`src/rtl/message_tx_serializer.sv`:
```
`default_nettype none
// ============================================================================
// message_tx_serializer : MSB-first serializer, each bit held BIT_CYCLES clocks.
// Optional even-parity trailer bit when MSG_TX_PARITY_EN is defined.
// Revision: 1.0
// ============================================================================
module message_tx_serializer #(
    parameter int MSG_WIDTH  = 120,
    parameter int BIT_CYCLES = 1000
) (
    input  logic                 clk,
    input  logic                 rst,
    input  logic [MSG_WIDTH-1:0] message_i,
    input  logic                 start_i,
    output logic                 busy_o,
    output logic                 data_o,
    output logic                 bit_strobe_o,
    output logic [6:0]           bit_index_o,
    output logic                 frame_done_o
);

    localparam int               CNT_W       = (BIT_CYCLES > 1) ? $clog2(BIT_CYCLES) : 1;
    localparam logic [CNT_W-1:0] C_CYC_LAST  = CNT_W'(BIT_CYCLES - 1);
    localparam logic [6:0]       C_BIT_FIRST = 7'(MSG_WIDTH - 1);
    localparam logic [1:0]       C_ST_IDLE   = 2'd0;
    localparam logic [1:0]       C_ST_SEND   = 2'd1;
`ifdef MSG_TX_PARITY_EN
    localparam logic [1:0]       C_ST_PARITY = 2'd2;
    localparam logic [6:0]       C_PAR_INDEX = 7'd127;
`endif

    logic [1:0]           state_q, state_d;
    logic [MSG_WIDTH-1:0] shift_q, shift_d;
    logic [6:0]           bit_cnt_q, bit_cnt_d;
    logic [CNT_W-1:0]     cyc_q, cyc_d;
`ifdef MSG_TX_PARITY_EN
    logic                 parity_q, parity_d;
`endif
    logic                 w_frame_end;

    logic                 busy_q, busy_d;
    logic                 data_q, data_d;
    logic                 strobe_q, strobe_d;
    logic [6:0]           index_q, index_d;
    logic                 done_q, done_d;

    // State register (outputs are registered copies of the next-state view)
    always_ff @(posedge clk) begin
        if (rst) begin
            state_q   <= C_ST_IDLE;
            shift_q   <= '0;
            bit_cnt_q <= '0;
            cyc_q     <= '0;
`ifdef MSG_TX_PARITY_EN
            parity_q  <= 1'b0;
`endif
            busy_q    <= 1'b0;
            data_q    <= 1'b0;
            strobe_q  <= 1'b0;
            index_q   <= '0;
            done_q    <= 1'b0;
        end else begin
            state_q   <= state_d;
            shift_q   <= shift_d;
            bit_cnt_q <= bit_cnt_d;
            cyc_q     <= cyc_d;
`ifdef MSG_TX_PARITY_EN
            parity_q  <= parity_d;
`endif
            busy_q    <= busy_d;
            data_q    <= data_d;
            strobe_q  <= strobe_d;
            index_q   <= index_d;
            done_q    <= done_d;
        end
    end

    // Next-state logic
    always_comb begin
        state_d     = state_q;
        shift_d     = shift_q;
        bit_cnt_d   = bit_cnt_q;
        cyc_d       = cyc_q;
        w_frame_end = 1'b0;
`ifdef MSG_TX_PARITY_EN
        parity_d    = parity_q;
`endif
        case (state_q)
            C_ST_IDLE: begin
                if (start_i) begin
                    state_d   = C_ST_SEND;
                    shift_d   = message_i;
                    bit_cnt_d = C_BIT_FIRST;
                    cyc_d     = '0;
`ifdef MSG_TX_PARITY_EN
                    parity_d  = ^message_i;
`endif
                end
            end
            C_ST_SEND: begin
                if (cyc_q == C_CYC_LAST) begin
                    cyc_d = '0;
                    if (bit_cnt_q == 7'd0) begin
`ifdef MSG_TX_PARITY_EN
                        state_d     = C_ST_PARITY;
`else
                        state_d     = C_ST_IDLE;
                        w_frame_end = 1'b1;
`endif
                    end else begin
                        shift_d   = shift_q << 1;
                        bit_cnt_d = bit_cnt_q - 7'd1;
                    end
                end else begin
                    cyc_d = cyc_q + 1'b1;
                end
            end
`ifdef MSG_TX_PARITY_EN
            C_ST_PARITY: begin
                if (cyc_q == C_CYC_LAST) begin
                    cyc_d       = '0;
                    state_d     = C_ST_IDLE;
                    w_frame_end = 1'b1;
                end else begin
                    cyc_d = cyc_q + 1'b1;
                end
            end
`endif
            default: state_d = C_ST_IDLE;
        endcase
    end

    // Output logic: computed from the next state so every output is registered
    always_comb begin
        busy_d   = (state_d != C_ST_IDLE);
        strobe_d = busy_d && (cyc_d == '0);
        data_d   = 1'b0;
        index_d  = 7'd0;
        done_d   = w_frame_end;
        if (state_d == C_ST_SEND) begin
            data_d  = shift_d[MSG_WIDTH-1];
            index_d = bit_cnt_d;
        end
`ifdef MSG_TX_PARITY_EN
        else if (state_d == C_ST_PARITY) begin
            data_d  = parity_d;
            index_d = C_PAR_INDEX;
        end
`endif
    end

    assign busy_o       = busy_q;
    assign data_o       = data_q;
    assign bit_strobe_o = strobe_q;
    assign bit_index_o  = index_q;
    assign frame_done_o = done_q;

endmodule
`default_nettype wire

```
`config.mk`:
```
export PLATFORM = asap7
export DESIGN_NAME = message_tx_serializer
export DESIGN_NICKNAME = d
export VERILOG_FILES = /design/src/rtl/message_tx_serializer.sv
export SDC_FILE = /design/constraint.sdc
export NUM_CORES = 1
export LEC_CHECK = 0
export BUFFER_PORTS_ARGS = -buffer_cell BUFx2_ASAP7_75t_R
export CAP_MARGIN = 20
export CORE_ASPECT_RATIO = 2
export CORE_MARGIN = 1
export CORE_UTILIZATION = 52
export CORNER = TC
export CTS_CLUSTER_DIAMETER = 8
export DETAILED_ROUTE_END_ITERATION = 8
export PLACE_DENSITY = 0.83
export SLEW_MARGIN = 20
export SYNTH_ARGS = -nofsm -noshare
export SYNTH_HDL_FRONTEND = slang
export SYNTH_SLANG_ARGS = --single-unit
```
`constraint.sdc`:
```
# times in ps, capacitances in fF
create_clock -name clk -period 290 [get_ports clk]
set_input_delay 58 -clock clk [delete_from_list [all_inputs] [get_ports clk]]
set_output_delay 58 -clock clk [all_outputs]
set_load 5 [all_outputs]
```
`asap7_excerpts/config.mk`:
```
# From asap7/config.mk (excerpt)
# The design's config.mk overrides what is set with ?=.
export DONT_USE_CELLS          = *x1p*_ASAP7* *xp*_ASAP7*
export DONT_USE_CELLS          += SDF* ICG*
export IO_PLACER_H             ?= M4
export IO_PLACER_V             ?= M5
export PLACE_DENSITY ?= 0.60
export MIN_ROUTING_LAYER       ?= M2
export MIN_CLK_ROUTING_LAYER   ?= M4
export MAX_ROUTING_LAYER       ?= M7
```
`asap7_excerpts/tech.lef`:
```
# From asap7/lef/asap7_tech_1x_201209.lef (excerpt)
LAYER M1
  TYPE ROUTING ;
  DIRECTION VERTICAL ;
  PITCH 0.036 ;
  WIDTH 0.018 ;
END M1
LAYER M2
  TYPE ROUTING ;
  DIRECTION HORIZONTAL ;
  WIDTH 0.018 ;
  PITCH 0.045 0.036 ;
END M2
LAYER M3
  TYPE ROUTING ;
  DIRECTION VERTICAL ;
  PITCH 0.036 ;
  WIDTH 0.018 ;
END M3
LAYER M4
  TYPE ROUTING ;
  DIRECTION HORIZONTAL ;
  PITCH 0.048 ;
  WIDTH 0.024 ;
END M4
LAYER M5
  TYPE ROUTING ;
  DIRECTION VERTICAL ;
  PITCH 0.048 ;
  WIDTH 0.024 ;
END M5
LAYER M6
  TYPE ROUTING ;
  DIRECTION HORIZONTAL ;
  PITCH 0.064 ;
  WIDTH 0.032 ;
END M6
LAYER M7
  TYPE ROUTING ;
  DIRECTION VERTICAL ;
  PITCH 0.064 ;
  WIDTH 0.032 ;
  TYPE ROUTING ;
  DIRECTION VERTICAL ;
END M7
# From asap7/lef/asap7sc7p5t_28_R_1x_220121a.lef (excerpt)
SITE asap7sc7p5t
  CLASS CORE ;
  SIZE 0.054 BY 0.270 ;
END asap7sc7p5t
```
`asap7_excerpts/setRC.tcl`:
```
# From asap7/setRC.tcl (excerpt)
# kohm/um and fF/um, for estimates until the routed wires are extracted.
set_layer_rc -layer M2 -resistance 4.62311E-02 -capacitance 1.84542E-01
set_layer_rc -layer M3 -resistance 3.63251E-02 -capacitance 1.53955E-01
set_layer_rc -layer M4 -resistance 2.03083E-02 -capacitance 1.89434E-01
set_layer_rc -layer M5 -resistance 1.93005E-02 -capacitance 1.71593E-01
set_layer_rc -layer M6 -resistance 1.18619E-02 -capacitance 1.76146E-01
set_layer_rc -layer M7 -resistance 1.25311E-02 -capacitance 1.47030E-01
set_wire_rc -signal -resistance 3.23151E-02 -capacitance 1.73323E-01
set_wire_rc -clock -resistance 5.13971E-02 -capacitance 1.44549E-01
```
`asap7_excerpts/cells.lib`:
```
/* Excerpt of the cell library that the flow read, with its values unchanged. It holds, for a
   selection of cell families, the type with the most total area after synthesis (run 1). It also
   covers part of the worst setup path after layout (run 1). Some of that path's arcs have their
   delay table, in full. Of an arc's conditions, only those that set its delay on the path are kept.
   Further tables are examples, with their first few index points only. Units and nominal
   conditions, the same in each file, are given once. Everything else is left out. */
/* asap7/lib/NLDM/asap7sc7p5t_AO_RVT_TT_nldm_211120.lib.gz */
library (asap7sc7p5t_AO_RVT_TT_nldm_211120) {
  delay_model : table_lookup;
  capacitive_load_unit (1,ff);
  leakage_power_unit : "1pW";
  time_unit : "1ps";
  voltage_unit : "1V";
  nom_temperature : 25;
  nom_voltage : 0.7;
  operating_conditions (PVT_0P7V_25C) {
    process : 1;
    temperature : 25;
    voltage : 0.7;
  }
  power_lut_template (power_template_7x7_x1) {
    variable_1 : input_transition_time;
    variable_2 : total_output_net_capacitance;
  }
  cell (AO32x1_ASAP7_75t_R) {
    area : 0.11664;
    leakage_power () {
      value : 118.948;
    }
    pin (Y) {
      direction : output;
      function : "(A1 * A2 * A3) + (B1 * B2)";
      internal_power () {
        related_pin : "B2";
        when : "(!A1 * !A2 * !A3 * B1)";
        rise_power (power_template_7x7_x1) {
          index_1 ("5, 10, 20");
          index_2 ("0.72, 1.44, 2.88");
          values ( \
            "0.102733, 0.106459, 0.110298", \
            "0.100209, 0.103892, 0.107828", \
            "0.0963359, 0.0990869, 0.101996" \
          );
        }
      }
    }
    pin (A1) {
      direction : input;
      capacitance : 0.502399;
      rise_capacitance : 0.498511;
      fall_capacitance : 0.502399;
    }
    pin (A2) {
      direction : input;
      capacitance : 0.416872;
      rise_capacitance : 0.416872;
      fall_capacitance : 0.413182;
    }
    pin (A3) {
      direction : input;
      capacitance : 0.465327;
      rise_capacitance : 0.465327;
      fall_capacitance : 0.461051;
    }
    pin (B1) {
      direction : input;
      capacitance : 0.443051;
      rise_capacitance : 0.443051;
      fall_capacitance : 0.443037;
    }
    pin (B2) {
      direction : input;
      capacitance : 0.401133;
      rise_capacitance : 0.401133;
      fall_capacitance : 0.395474;
    }
  }
}
/* asap7/lib/NLDM/asap7sc7p5t_INVBUF_RVT_TT_nldm_220122.lib.gz */
library (asap7sc7p5t_INVBUF_RVT_TT_nldm_211120) {
  lu_table_template (delay_template_7x7_x1) {
    variable_1 : input_net_transition;
    variable_2 : total_output_net_capacitance;
  }
  cell (BUFx3_ASAP7_75t_R) {
    area : 0.08748;
    pin (Y) {
      direction : output;
      function : "A";
      timing () {
        related_pin : "A";
        timing_sense : positive_unate;
        timing_type : combinational;
        cell_fall (delay_template_7x7_x1) {
          index_1 ("5, 10, 20, 40, 80, 160, 320");
          index_2 ("1.44, 2.88, 5.76, 11.52, 23.04, 46.08, 92.16");
          values ( \
            "16.6395, 18.8667, 22.6254, 29.2754, 41.9648, 67.0208, 116.975", \
            "18.3329, 20.5664, 24.3236, 30.9962, 43.6936, 68.7655, 118.733", \
            "22.0225, 24.2364, 27.9728, 34.4761, 47.1618, 72.2073, 122.171", \
            "28.2286, 30.5576, 34.4179, 41.1153, 53.6814, 78.6843, 128.637", \
            "36.802, 39.3076, 43.3931, 50.3196, 63.009, 88.0221, 137.98", \
            "48.5232, 51.374, 55.7983, 62.9923, 75.8811, 100.929, 150.946", \
            "64.3952, 67.6884, 72.6856, 80.5673, 93.6845, 118.575, 168.232" \
          );
        }
      }
    }
    pin (A) {
      direction : input;
      capacitance : 0.62959;
      rise_capacitance : 0.62959;
      fall_capacitance : 0.629566;
    }
  }
  cell (INVx1_ASAP7_75t_R) {
    area : 0.04374;
    leakage_power () {
      value : 51.1588;
    }
    pin (Y) {
      direction : output;
      function : "!A";
    }
    pin (A) {
      direction : input;
      capacitance : 0.619928;
      rise_capacitance : 0.619928;
      fall_capacitance : 0.619647;
    }
  }
}
/* asap7/lib/NLDM/asap7sc7p5t_OA_RVT_TT_nldm_211120.lib.gz */
library (asap7sc7p5t_OA_RVT_TT_nldm_211120) {
  lu_table_template (delay_template_7x7_x1) {
    variable_1 : input_net_transition;
    variable_2 : total_output_net_capacitance;
  }
  cell (OA211x2_ASAP7_75t_R) {
    area : 0.11664;
    pin (Y) {
      direction : output;
      function : "(A1 * B * C) + (A2 * B * C)";
      timing () {
        related_pin : "B";
        timing_sense : positive_unate;
        timing_type : combinational;
        when : "(A1 * A2 * C)";
        cell_fall (delay_template_7x7_x1) {
          index_1 ("5, 10, 20, 40, 80, 160, 320");
          index_2 ("1.44, 2.88, 5.76, 11.52, 23.04, 46.08, 92.16");
          values ( \
            "35.09, 39.0991, 45.5272, 56.2338, 75.6081, 113.393, 188.486", \
            "36.8354, 40.8781, 47.2683, 57.9714, 77.4708, 115.231, 190.341", \
            "40.1358, 44.159, 50.5925, 61.3056, 80.8182, 118.601, 193.693", \
            "47.7278, 51.6978, 58.1822, 68.9126, 88.4301, 126.244, 201.343", \
            "61.6576, 65.7377, 72.195, 82.9658, 102.491, 140.269, 215.308", \
            "82.877, 87.5061, 94.5731, 105.796, 125.486, 163.275, 238.28", \
            "113.474, 118.779, 126.622, 138.773, 158.961, 196.839, 271.905" \
          );
        }
      }
    }
    pin (A1) {
      direction : input;
      capacitance : 0.488092;
      rise_capacitance : 0.483123;
      fall_capacitance : 0.488092;
    }
    pin (A2) {
      direction : input;
      capacitance : 0.516908;
      rise_capacitance : 0.516651;
      fall_capacitance : 0.516908;
    }
    pin (B) {
      direction : input;
      capacitance : 0.393812;
      rise_capacitance : 0.393812;
      fall_capacitance : 0.387549;
    }
    pin (C) {
      direction : input;
      capacitance : 0.404454;
      rise_capacitance : 0.404454;
      fall_capacitance : 0.395856;
    }
  }
  cell (OA21x2_ASAP7_75t_R) {
    area : 0.10206;
    leakage_power () {
      value : 177.822;
    }
    pin (Y) {
      direction : output;
      function : "(A1 * B) + (A2 * B)";
    }
    pin (A1) {
      direction : input;
      capacitance : 0.554684;
      rise_capacitance : 0.547145;
      fall_capacitance : 0.554684;
    }
    pin (A2) {
      direction : input;
      capacitance : 0.584891;
      rise_capacitance : 0.583924;
      fall_capacitance : 0.584891;
    }
    pin (B) {
      direction : input;
      capacitance : 0.572654;
      rise_capacitance : 0.572654;
      fall_capacitance : 0.565111;
    }
  }
}
/* asap7/lib/NLDM/asap7sc7p5t_SEQ_RVT_TT_nldm_220123.lib */
library (asap7sc7p5t_SEQ_RVT_TT_nldm_220123) {
  power_lut_template (passive_power_template_7x1) {
    variable_1 : input_transition_time;
  }
  cell (DFFHQNx1_ASAP7_75t_R) {
    area : 0.2916;
    leakage_power () {
      value : 229.737;
    }
    pin (QN) {
      direction : output;
      function : "IQN";
    }
    pin (CLK) {
      direction : input;
      capacitance : 0.474736;
      rise_capacitance : 0.474467;
      fall_capacitance : 0.474736;
      internal_power () {
        when : "(!D * !QN)";
        fall_power (passive_power_template_7x1) {
          index_1 ("5, 10, 20");
          values ( \
            "0.573837, 0.570405, 0.564506" \
          );
        }
      }
    }
    pin (D) {
      direction : input;
      capacitance : 0.558822;
      rise_capacitance : 0.558822;
      fall_capacitance : 0.555706;
    }
    ff (IQN,IQNN) {
      clocked_on : "CLK";
      next_state : "!D";
    }
  }
}
/* asap7/lib/NLDM/asap7sc7p5t_SIMPLE_RVT_TT_nldm_211120.lib.gz */
library (asap7sc7p5t_SIMPLE_RVT_TT_nldm_211120) {
  lu_table_template (delay_template_7x7_x1) {
    variable_1 : input_net_transition;
    variable_2 : total_output_net_capacitance;
  }
  cell (NOR2x1_ASAP7_75t_R) {
    area : 0.08748;
    leakage_power () {
      value : 82.0628;
    }
    pin (Y) {
      direction : output;
      function : "(!A * !B)";
    }
    pin (A) {
      direction : input;
      capacitance : 1.00136;
      rise_capacitance : 0.963743;
      fall_capacitance : 1.00136;
    }
    pin (B) {
      direction : input;
      capacitance : 1.01718;
      rise_capacitance : 1.01718;
      fall_capacitance : 1.01471;
    }
  }
  cell (OR3x1_ASAP7_75t_R) {
    area : 0.08748;
    pin (Y) {
      direction : output;
      function : "(A) + (B) + (C)";
      timing () {
        related_pin : "A";
        timing_sense : positive_unate;
        timing_type : combinational;
        cell_fall (delay_template_7x7_x1) {
          index_1 ("5, 10, 20, 40, 80, 160, 320");
          index_2 ("0.72, 1.44, 2.88, 5.76, 11.52, 23.04, 46.08");
          values ( \
            "25.7458, 29.3404, 35.2803, 45.5561, 64.7056, 102.143, 176.808", \
            "26.7856, 30.3813, 36.3023, 46.604, 65.7187, 103.179, 177.828", \
            "29.6559, 33.2429, 39.1567, 49.4658, 68.614, 106.062, 180.722", \
            "35.1281, 38.7962, 44.7739, 55.0552, 74.2353, 111.694, 186.353", \
            "43.2963, 47.0516, 53.1983, 63.8639, 83.2008, 120.714, 195.362", \
            "55.0486, 59.0514, 65.3853, 75.8466, 95.5756, 133.269, 208.129", \
            "72.1277, 76.5694, 83.3569, 94.335, 113.851, 151.605, 226.904" \
          );
        }
      }
    }
    pin (A) {
      direction : input;
      capacitance : 0.591509;
      rise_capacitance : 0.591509;
      fall_capacitance : 0.589412;
    }
    pin (B) {
      direction : input;
      capacitance : 0.553062;
      rise_capacitance : 0.541743;
      fall_capacitance : 0.553062;
    }
    pin (C) {
      direction : input;
      capacitance : 0.553348;
      rise_capacitance : 0.540973;
      fall_capacitance : 0.553348;
    }
  }
}
```
-- Cells and area after synthesis (run 1), for the excerpt's cell types
- cells by type (cell ; count ; area of all instances (um^2)):
    DFFHQNx1 ; 148 ; 43.157
    AO32x1 ; 119 ; 13.880
    OA21x2 ; 125 ; 12.758
    NOR2x1 ; 133 ; 11.635
    INVx1 ; 146 ; 6.386
    BUFx3 ; 13 ; 1.137
    OR3x1 ; 13 ; 1.137
    OA211x2 ; 7 ; 0.816
    types not in the excerpt (27) ; 154 ; 16.475
    total ; 858 ; 107.382

-- Cell delays on the worst setup path of the routed design (run 1)
With extracted wires. A load is pins plus wire; the timer also models wire resistance, so a delay can differ from the table's value at that load.
- path type: reg2reg
- clock arrival at the launching flip-flop: 84.3 ps
- arc by arc (cell ; arc ; edge in and out ; wire delay to the input (ps) ; input transition (ps) ; fanout ; load (fF) ; arc delay (ps)):
    DFFHQNx1 ; CLK to QN ; rise to fall ; 0.0 ; 16.8 ; 2 ; 3.42 ; 65.1
    BUFx3 ; A to Y ; fall to fall ; 0.2 ; 39.2 ; 10 ; 7.77 ; 35.7
    OR3x1 ; A to Y ; fall to fall ; 1.8 ; 24.7 ; 4 ; 3.29 ; 41.8
    BUFx3 ; A to Y ; fall to fall ; 0.2 ; 29.9 ; 4 ; 3.93 ; 28.4
    OR5x1 ; E to Y ; fall to fall ; 0.9 ; 15.0 ; 1 ; 0.45 ; 45.8
    OA211x2 ; B to Y ; fall to fall ; 0.0 ; 15.0 ; 2 ; 1.33 ; 38.1
    AND2x2 ; B to Y ; fall to fall ; 0.1 ; 14.9 ; 1 ; 0.61 ; 20.7
- arrival: 363.3 ps
- data required time: 367.7 ps
- path slack: 4.4 ps

==> results of run 1 <==
==> flip-flops by register name, indices dropped and copies added, names as in the netlist <==
signal and cells:
bit_cnt_q 7, state_q 1, bit_strobe_o 1, cyc_q 10
bit_index_o 7, frame_done_o 1, shift_q 120, data_o 1
==> cell type report <==
cell class / count / area [um2] / area share, %
clock buffer: 26 / 5.29 / 4.17
inverter: 147 / 6.50 / 5.13
timing repair buffer: 192 / 16.2 / 12.8
sequential: 148 / 43.2 / 34.1
multi-input combinational: 486 / 50.9 / 40.2
clock inverter: 4 / 0.335 / 0.265
tap: 148 / 4.32 / 3.40
==> routing by layer <==
metal / share of wire, % / wire, um / global-route usage, %
M2: 34 / 765 / 20.2
M7: 0 / 0 / 0
M6: 0 / 0 / 0
M3: 52 / 1190 / 21.6
M5: 5.9 / 133 / 4.82
M4: 8.1 / 184 / 2.17
==> final timing paths <==
path,from,to,slack (ps),cells past startpoint
setup reg to reg,cyc_q[0]$_SDFF_PP0_,bit_cnt_q[4]$_SDFF_PP0_,4,6
hold / removal,rst,bit_index_o[2]$_SDFF_PP0_,15,3
hold reg to reg,shift_q[118]$_SDFFE_PP0P_,shift_q[118]$_SDFFE_PP0P_,76,2
setup / recovery,cyc_q[0]$_SDFF_PP0_,bit_cnt_q[4]$_SDFF_PP0_,4,6
==> power groups by stage <==
stage / clock network [mW] / logic, mW / registers, mW
global route: 0.638 / 0.221 / 0.672
floorplan: 0 / 0.162 / 0.687
global placement: 0 / 0.206 / 0.689
CTS: 0.621 / 0.209 / 0.671
finish: 0.615 / 0.212 / 0.671
detailed placement: 0 / 0.208 / 0.689
==> Yosys cell counts (2+ instances only) <==
library cell	count	area, um2
OR3x1	13	1.14
AO21x1	9	0.787
AO31x2	2	0.467
AOI21x1	4	0.467
AND3x1	8	0.700
OA31x2	2	0.437
NOR2x1	133	11.6
NAND2x1	8	0.700
AND4x1	6	0.612
OAI21x1	3	0.350
AO32x1	119	13.9
NOR3x1	4	0.642
OR2x2	3	0.262
OR5x1	5	0.583
BUFx6f	2	0.292
AO221x1	5	0.729
DFFHQNx1	148	43.2
OA211x2	7	0.816
OR4x1	5	0.510
BUFx3	13	1.14
OA21x2	125	12.8
BUFx12f	6	1.57
INVx1	146	6.39
BUFx2	57	4.16
AND5x2	2	0.583
AND2x2	14	1.22
==> timing repair <==
action	in CTS	in global routing
resized for setup	1	7
cloned	1	0
endpoints found under the hold margin	2	0
setup endpoints to repair	18	82
setup buffers	1	5
hold buffers	1	0
pin swaps	2	3
==> per-stage QoR <==
stage	cells	power [mW]	utilization, %
6_report	1151	1.50	62.8
5_1_grt	1151	1.53	62.8
4_1_cts	1146	1.50	62.4
3_5_place_dp	1113	0.897	59.5
3_3_place_gp	1113	0.895	59.5
2_1_floorplan	858	0.849	-
==> cell families after synthesis <==
family | count (synthesis) | synth area share (%)
buffers and inverters | 225 | 12.7
DFF | 148 | 40.2
AOI/OAI and AO/OA | 279 | 29.0
and+or+nand+nor | 205 | 17.9
xor gates and xnor gates | 1 | 0.149
==> worst reg2reg max path, stage by stage, from the launching register on <==
cell and delay [ps]:
DFFHQNx1 65, BUFx3 36, OR3x1 44, BUFx3 29, OR5x1 47, OA211x2 38
AND2x2 21
==> results.md, run 1 <==
- Status: completed
- Num CTS Buffers: 17
- Critical path endpoint category: flip-flop
- Rel. slew slack: 55.4%
- Finished Cell Area: 127 um2
- Max H-tree Level: 4
- Final count of hold timing violations: 0
- Synthesized instance count: 858
- Synth Cell Area: 107 um2
- DR WL/cell: 1.97 um
- Die width: 12.2 um
- CP Data Required Time: 368 ps
- Fill count: 1042
- Initial Utilization: 53.2%
- Crit path DAT: 363 ps
- Die ar.: 271 um2
- Hold WC Path Type: primary input to flip-flop
- Register area share after synthesis: 40.2%
- Worst path slowest cell: DFFHQNx1
- Highest cell delay on the worst timing path: 65 ps
- P_leak: 115 nW
- Final worst-path cycle share: 98.5%
- Placement row count: 74
- PwrDens: 11800 nW/um2
- Pre-CTS worst setup slack: -1.97 ps
- Residual DRC: 0
- Via density: 7.05
- Share of post-route cells with drive strength above 1: 39.2%
- Final hold slack: 15.4 ps
- Post-route setup slack: 4.38 ps
- Top_reg_cell synth: DFFHQNx1
- Routability cong.: 0.534
- Worst Path Max Fanout: 10
- Synth unique cells: 35
- Final ANT Viol Nets: 0
- Max Fclk: 3500 MHz
- Dpl hpwl: 1.59 mm
- Critical path launch point type: flip-flop
- GR Util All Layers: 10.0%
- Area after DPL: 120 um2
- Via count: 8120
- Critical path class: flip-flop to flip-flop
- I/O Pins: 134
- Port buffer count: 133
- Gate power share: 14.1%
- Seq cells post-synth: 148
- Mapped Avg Cell Area: 0.125 um2
- Largest net degree at the start of global routing: 67
- Buf/Inv on CP: 2
- CP Cell Sequence: BUFx3 > OR3x1 > BUFx3 > OR5x1 > OA211x2 > AND2x2
- Wire length of the first global-routing pass: 3.60 mm
- Starting DRT DRC Count: 194
- Net Sw Frac: 24.0%
- Slew Viols, Final: 0
- Syn nets: 981
- Clock transition at path regs: 17 ps
- Synth Warn #: 1
- Commonest cells after routing, fill and taps aside: DFFHQNx1 (147), INVx1 (144), BUFx2 (134)
- Net Sw Power: 0.359 mW
- Clock share of power: 41.0%
- Clock root cell: BUFx4
- Ys async rst share: 0%
- Sequential share of power: 44.8%
- Core Area: 202 um2
- Commonest non-fill, non-tap cell in the layout: DFFHQNx1
- Gr ovfl total: 0
- Most Frequent Cell on Critical Path: BUFx3
- Worst-margin pin slew: 143 ps
- Cell Int Power: 1.14 mW
- Final Skew: 7.01 ps
- Maxcap violations: 0
- Synth-to-layout area growth: 18.1%
- Diode count: 0
- Peak supply drop: 5.91 mV
- Detailed Route WL: 2.27 mm
- Die height: 22.3 um
- TNS Setup: 0 ps
- Sink Count: 148
- Clock Latency Late Sink: 85 ps
- CTS tree: built
- Setup violators final: 0
- Drt first pass iters: 4
- Final min period: 286 ps
- Crit-path leading delay family: simple AND/OR/NAND/NOR gates
- Bufs on Longest Clock Path: 2
- Nets@finish: 1115
- Vias in the first global route: 7834
Note: power is estimated with default switching activity, not from simulation.
==> inputs of run 2 (changes only) <==
- PLACE_DENSITY: 0.83 -> 0.81
- clock period: 290 -> 310 ps (I/O delays scaled with it)
==> results.md, run 2 (synthesis gave the netlist of run 1 again) <==
- Diode count: 0 (unchanged)
- Clock transition at path regs: 17 ps (about the same)
- M3 WL: 1.17 mm (-1.4%)
- Cell Int Power: 1.14 mW (about the same)
- Max reg flops: 120 (unchanged)
- PwrDens: 11800 nW/um2 (+0.30%)
- Share of post-route cells with drive strength above 1: 37.8% (-1.4 points)
- I/O Pins: 134 (unchanged)
- Final worst-path cycle share: 99.6% (+1.1 points)
- Post-Layout Cell Count: 1132 (-1.7%)
- Clock root cell: BUFx4
- Detailed Route WL: 2.25 mm (-0.84%)
- Drt first pass iters: 4 (unchanged)
- Via density: 7.13 (+1.0%)
- Initial Utilization: 53.2% (unchanged)
- Max Fclk: 3240 MHz (-7.5%)
- Sink Count: 148 (unchanged)
- Finished Cell Area: 125 um2 (-1.0%)
- M2 WL: 762 um (-0.39%)
- Nets@finish: 1094 (-1.9%)
- Gr ovfl total: 0 (unchanged)
- Pre-CTS worst setup slack: 4.57 ps (+6.55 ps)
- Commonest non-fill, non-tap cell in the layout: DFFHQNx1
- Port buffer count: 133 (unchanged)
- Wire length of the first global-routing pass: 3.60 mm (-0.11%)
- Placed insts: 1096 (-1.5%)
- Regs by FF count: shift_q x120, cyc_q x10
- P_leak: 112 nW (-2.7%)
- Buf/Inv on CP: 2 (unchanged)
- Via count: 8067 (-0.65%)
- Hold WC Path Type: primary input to flip-flop
- Synth-to-layout area growth: 16.9%
- Clock Latency Late Sink: 86 ps (about the same)
- Critical path class: flip-flop to flip-flop
- Starting DRT DRC Count: 236 (+22%)
- Vias in the first global route: 7852 (+0.23%)
- GR Util All Layers: 10.0% (-0.014 points)
- Worst path slowest cell: DFFHQNx3
- Die height: 22.3 um (unchanged)
- DR WL/cell: 1.99 um (+0.83%)
- Highest cell delay on the worst timing path: 71 ps (+6 ps)
- Bufs on Longest Clock Path: 2 (unchanged)
- Crit path DAT: 388 ps (+24 ps)
- Top reg by flops: shift_q
- Final Skew: 6.39 ps (-0.616 ps)
- Die ar.: 271 um2 (unchanged)
- Crit-path leading delay family: simple AND/OR/NAND/NOR gates
- Maxcap violations: 0 (unchanged)
- Critical path endpoint category: flip-flop
- Largest net degree at the start of global routing: 86 (+28%)
- Commonest cells after routing, fill and taps aside: DFFHQNx1 (147), INVx1 (145), NOR2x1 (133), BUFx2 (133), OA21x2 (125)
- Dpl hpwl: 1.53 mm (-3.8%)
- Peak supply drop: 5.99 mV (+1.4%)
- Rel. slew slack: 55.7% (+0.29 points)
- Num CTS Buffers: 17 (unchanged)
- Residual DRC: 0 (unchanged)
- Post-route setup slack: 1.34 ps (-3.04 ps)
- Worst Path Max Fanout: 85 (+75)
- Critical path launch point type: flip-flop
- Die width: 12.2 um (unchanged)
- Post-layout power: 1.49 mW (-0.71%)
- Status: completed
- Gate power share: 13.0% (-1.1 points)
- Most Frequent Cell on Critical Path: BUFx6f
- Routability cong.: 0.528 (-1.1%)
- Sequential share of power: 42.2% (-2.6 points)
- Worst-margin pin slew: 142 ps (-0.913 ps)
- Slew Viols, Final: 0 (unchanged)
- CP Cell Sequence: BUFx6f > BUFx6f > OR5x1 > OA211x2 > AND2x2
- Net Sw Power: 0.347 mW (-3.2%)
- Clock share of power: 44.8% (+3.8 points)
- Final count of hold timing violations: 0 (unchanged)
- Final ANT Viol Nets: 0 (unchanged)
- Core Area: 202 um2 (unchanged)
- Area after DPL: 118 um2 (-1.6%)
- CTS tree: built
- Core Util, Final: 62.2% (-0.64 points)
- Placement row count: 74 (unchanged)
- Final min period: 309 ps (+23.0 ps)
- CP Data Required Time: 389 ps (+21 ps)
- Max H-tree Level: 4 (unchanged)
- M4 WL: 186 um (+1.1%)
- Net Sw Frac: 23.4% (-0.59 points)
- Setup violators final: 0 (unchanged)
- R2R Setup Slk: 1 ps (-3 ps)
[run 2: worst reg2reg max path, delay by kind of cell, from the launching register on]
| kind | cells | stage delay, ps |
|---|---|---|
| buffers and inverters | 2 | 76 |
| AOI/OAI and AO/OA | 1 | 39 |
| DFF | 1 | 71 |
| and+or+nand+nor | 2 | 116 |
[run 2: final timing paths]
kind,cells past startpoint,end,start
worst max-delay path,5,bit_cnt_q[4]$_SDFF_PP0_,state_q[0]$_SDFF_PP0_
worst min register to register,2,shift_q[114]$_SDFFE_PP0P_,shift_q[114]$_SDFFE_PP0P_
worst max register to register,5,bit_cnt_q[4]$_SDFF_PP0_,state_q[0]$_SDFF_PP0_
worst min-delay path,3,bit_cnt_q[0]$_SDFF_PP0_,rst
[run 2: final cells by class]
| type | instances | area, um2 |
|---|---|---|
| Clock buffer | 27 | 6.27 |
| Clock inverter | 5 | 0.423 |
| Tap cell | 148 | 4.32 |
| Fill cell | 1041 | 76.3 |
| Multi-Input combinational cell | 485 | 50.6 |
| Timing Repair Buffer | 172 | 14.2 |
| Inverter | 147 | 6.49 |
| Sequential cell | 148 | 43.2 |
[run 2: timing repair]
item / CTS / global route
setup buffers: 0 / 3
endpoints found under the hold margin: 1 / 0
resized for setup: 0 / 9
hold buffers: 1 / 0
setup endpoints to repair: 0 / 94
[run 2: per-stage QoR]
stage               hold slack (ps)  setup TNS (ps)
global placement               75.8               0
global route                   13.1          -0.374
floorplan                      73.2               0
detailed placement             75.7               0
finish                         16.9               0
CTS                            14.5               0
[run 2: layer usage]
layer	up-vias	share of wire, %	track usage, %
M1	3199	-	-
M2	4238	34	20.3
M3	527	52	21.0
M4	103	8.3	2.93
M5	0	5.9	4.72
M6	0	0	0
M7	-	0	0
[run 2: power by group through the flow]
stage / Clock (mW) / Combinational [mW] / Sequential (mW)
after CTS: 0.670 / 0.192 / 0.627
after detailed placement: 0 / 0.191 / 0.644
after global placement: 0 / 0.190 / 0.644
after global routing: 0.688 / 0.203 / 0.628
after floorplan: 0 / 0.152 / 0.643
final: 0.666 / 0.194 / 0.627
==> inputs of run 3 (changes only) <==
- CORE_UTILIZATION: 52 -> 30
- PLACE_DENSITY: 0.81 -> 0.55
==> results.md, run 3 (synthesis gave the netlist of run 1 again) <==
- Status: completed
- Commonest non-fill, non-tap cell in the layout: DFFHQNx1
- R2r startpoint: cyc_q[7]$_SDFF_PP0_
- Critical path endpoint category: flip-flop
- Final min period: 305 ps (-3.21 ps)
- Post-layout power: 1.56 mW (+5.1%)
- Max reg flops: 120 (unchanged)
- Die width: 15.4 um (+26%)
- Peak supply drop: 4.01 mV (-33%)
- Slew Viols, Final: 0 (unchanged)
- Critical path class: flip-flop to flip-flop
- Routability cong.: 0.529 (about the same)
- Starting DRT DRC Count: 273 (+16%)
- Final Skew: 8.73 ps (+2.34 ps)
- Pre-CTS worst setup slack: 3.92 ps (-0.653 ps)
- Largest net degree at the start of global routing: 98 (+14%)
- PwrDens: 12200 nW/um2 (+3.0%)
- FF-to-FF End: shift_q[41]$_SDFFE_PP0P_
- Final worst-path cycle share: 98.5% (-1.0 points)
- Clock transition at path regs: 13 ps (-4 ps)
- Num CTS Buffers: 17 (unchanged)
- R2R Setup Slk: 5 ps (+3 ps)
- Final count of hold timing violations: 0 (unchanged)
- Residual DRC: 0 (unchanged)
- Maxcap violations: 0 (unchanged)
- Worst-margin pin slew: 206 ps (+64.2 ps)
- Die ar.: 442 um2 (+63%)
- Port buffer count: 133 (unchanged)
- Diode count: 0 (unchanged)
- Setup violators final: 0 (unchanged)
- TNS Setup: 0 ps (unchanged)
- Synth-to-layout area growth: 19.3%
- Wire length of the first global-routing pass: 3.96 mm (+10%)
- Final ANT Viol Nets: 0 (unchanged)
- Nets@finish: 1092 (-0.18%)
- Placement row count: 98 (+32%)
- Via count: 7987 (-0.99%)
- Post-route setup slack: 4.55 ps (+3.21 ps)
- R2R depth: 6 (+1)
- Die height: 28.8 um (+29%)
- Vias in the first global route: 7708 (-1.8%)
- Crit path DAT: 369 ps (-19 ps)
- Core Area: 353 um2 (+75%)
- Area of the multi-input gates: 50.8 um2 (+0.23%)
- Hold Crit Depth: 2 (-1)
- Detailed Route WL: 2.57 mm (+14%)
- Worst Path Max Fanout: 73 (-14%)
- Max H-tree Level: 4 (unchanged)
- Hold WC Path Type: primary input to flip-flop
- Rel. slew slack: 35.6% (-20 points)
- FF+latch area: 43.2 um2 (unchanged)
- Drt first pass iters: 4 (unchanged)
- Regs by FF count: shift_q x120, cyc_q x10
- Gr ovfl total: 0 (unchanged)
- Initial Utilization: 30.4% (-23 points)
- Critical path launch point type: flip-flop
- DR WL/cell: 2.19 um (+10%)
- Share of post-route cells with drive strength above 1: 37.8% (about the same)
- Bufs on Longest Clock Path: 2 (unchanged)
- Clock root cell: BUFx8
- Postcts setup bufs: 0 (unchanged)
- GR Util All Layers: 7.17% (-2.9 points)
- P_leak: 114 nW (+2.1%)
- CTS tree: built
- Fill count: 1789 (+72%)
- CP Data Required Time: 374 ps (-15 ps)
- Clock Latency Late Sink: 81 ps (-5 ps)
- Commonest cells after routing, fill and taps aside: DFFHQNx1 (147), INVx1 (145), BUFx2 (136)
- Hold Crit Endpoint: bit_cnt_q[3]$_SDFF_PP0_
- Via density: 6.78 (-4.9%)
- Hold buffers post-CTS: 0 (-1)
- Sink Count: 148 (unchanged)
- I/O Pins: 134 (unchanged)
- Dpl hpwl: 1.70 mm (+11%)
- Top reg by flops: shift_q
- Max Fclk: 3270 MHz (+1.1%)
- Hold_sp: rst
- RSZ-0062 raised after global routing: false
-- run 3: cell count changes in the layout (fill, tap and decap cells not counted), moves of 3 or more --
cell     delta
BUFx2       +3
BUFx10     -13
BUFx16f    +16
BUFx3       -3
-- run 3: what timing repair did --
item                       4_1_cts  5_1_grt
pin swaps                        0        7
setup endpoints to repair       23       97
gates cloned                     0        0
resized for setup                1        2
-- run 3: critical path: stages (launching register included) --
cell and delay [ps]:
DFFHQNx1 66, NOR3x1 25, AND5x2 51, AND3x4 34
BUFx24 29, AO32x1 39, OA21x2 23
-- run 3: routing by layer --
layer | part of all wire (%) | vias up | wire [um] | track usage (%)
M5 | 3.8 | 0 | 97 | 2.69
M3 | 50 | 396 | 1300 | 14.5
M6 | 0 | 0 | 0 | 0
M1 | - | 3195 | - | -
M2 | 37 | 4321 | 963 | 15.3
M4 | 8.4 | 75 | 216 | 2.54
M7 | 0 | - | 0 | 0
-- run 3: layout make-up --
type                            instances  area share, %
Clock buffer                           28           5.53
Clock inverter                          4          0.262
Inverter                              147           5.07
Multi-Input combinational cell        485           39.6
Sequential cell                       148           33.7
Tap cell                              196           4.46
Timing Repair Buffer                  170           11.3
-- run 3: stage by stage --
stage                     instances  util, %  hold WS, ps  cell area [um2]
after floorplan                 858        -         73.2              107
after global placement         1146     34.2         74.9              121
after detailed placement       1146     34.2         75.0              121
after CTS                      1178     36.3         12.6              128
after global routing           1178     36.3         13.6              128
final                          1178     36.3         17.0              128
-- run 3: worst max path at each step --
stage                             start                   endpoint  slack [ps]
floorplan           cyc_q[6]$_SDFF_PP0_   shift_q[43]$_SDFFE_PP0P_          20
global placement    cyc_q[7]$_SDFF_PP0_  shift_q[100]$_SDFFE_PP0P_           9
detailed placement  cyc_q[7]$_SDFF_PP0_   shift_q[41]$_SDFFE_PP0P_           4
CTS                 cyc_q[7]$_SDFF_PP0_  bit_index_o[0]$_SDFF_PP0_           2
global route        cyc_q[7]$_SDFF_PP0_   shift_q[55]$_SDFFE_PP0P_         0.7
finish              cyc_q[7]$_SDFF_PP0_   shift_q[41]$_SDFFE_PP0P_           5
-- run 3: where the power goes --
group          internal, mW  leakage [nW]  switching [mW]
Combinational         0.101          69.5          0.0974
Sequential            0.609          33.2          0.0214
Clock                 0.479          11.3           0.255
Total                  1.19           114           0.374
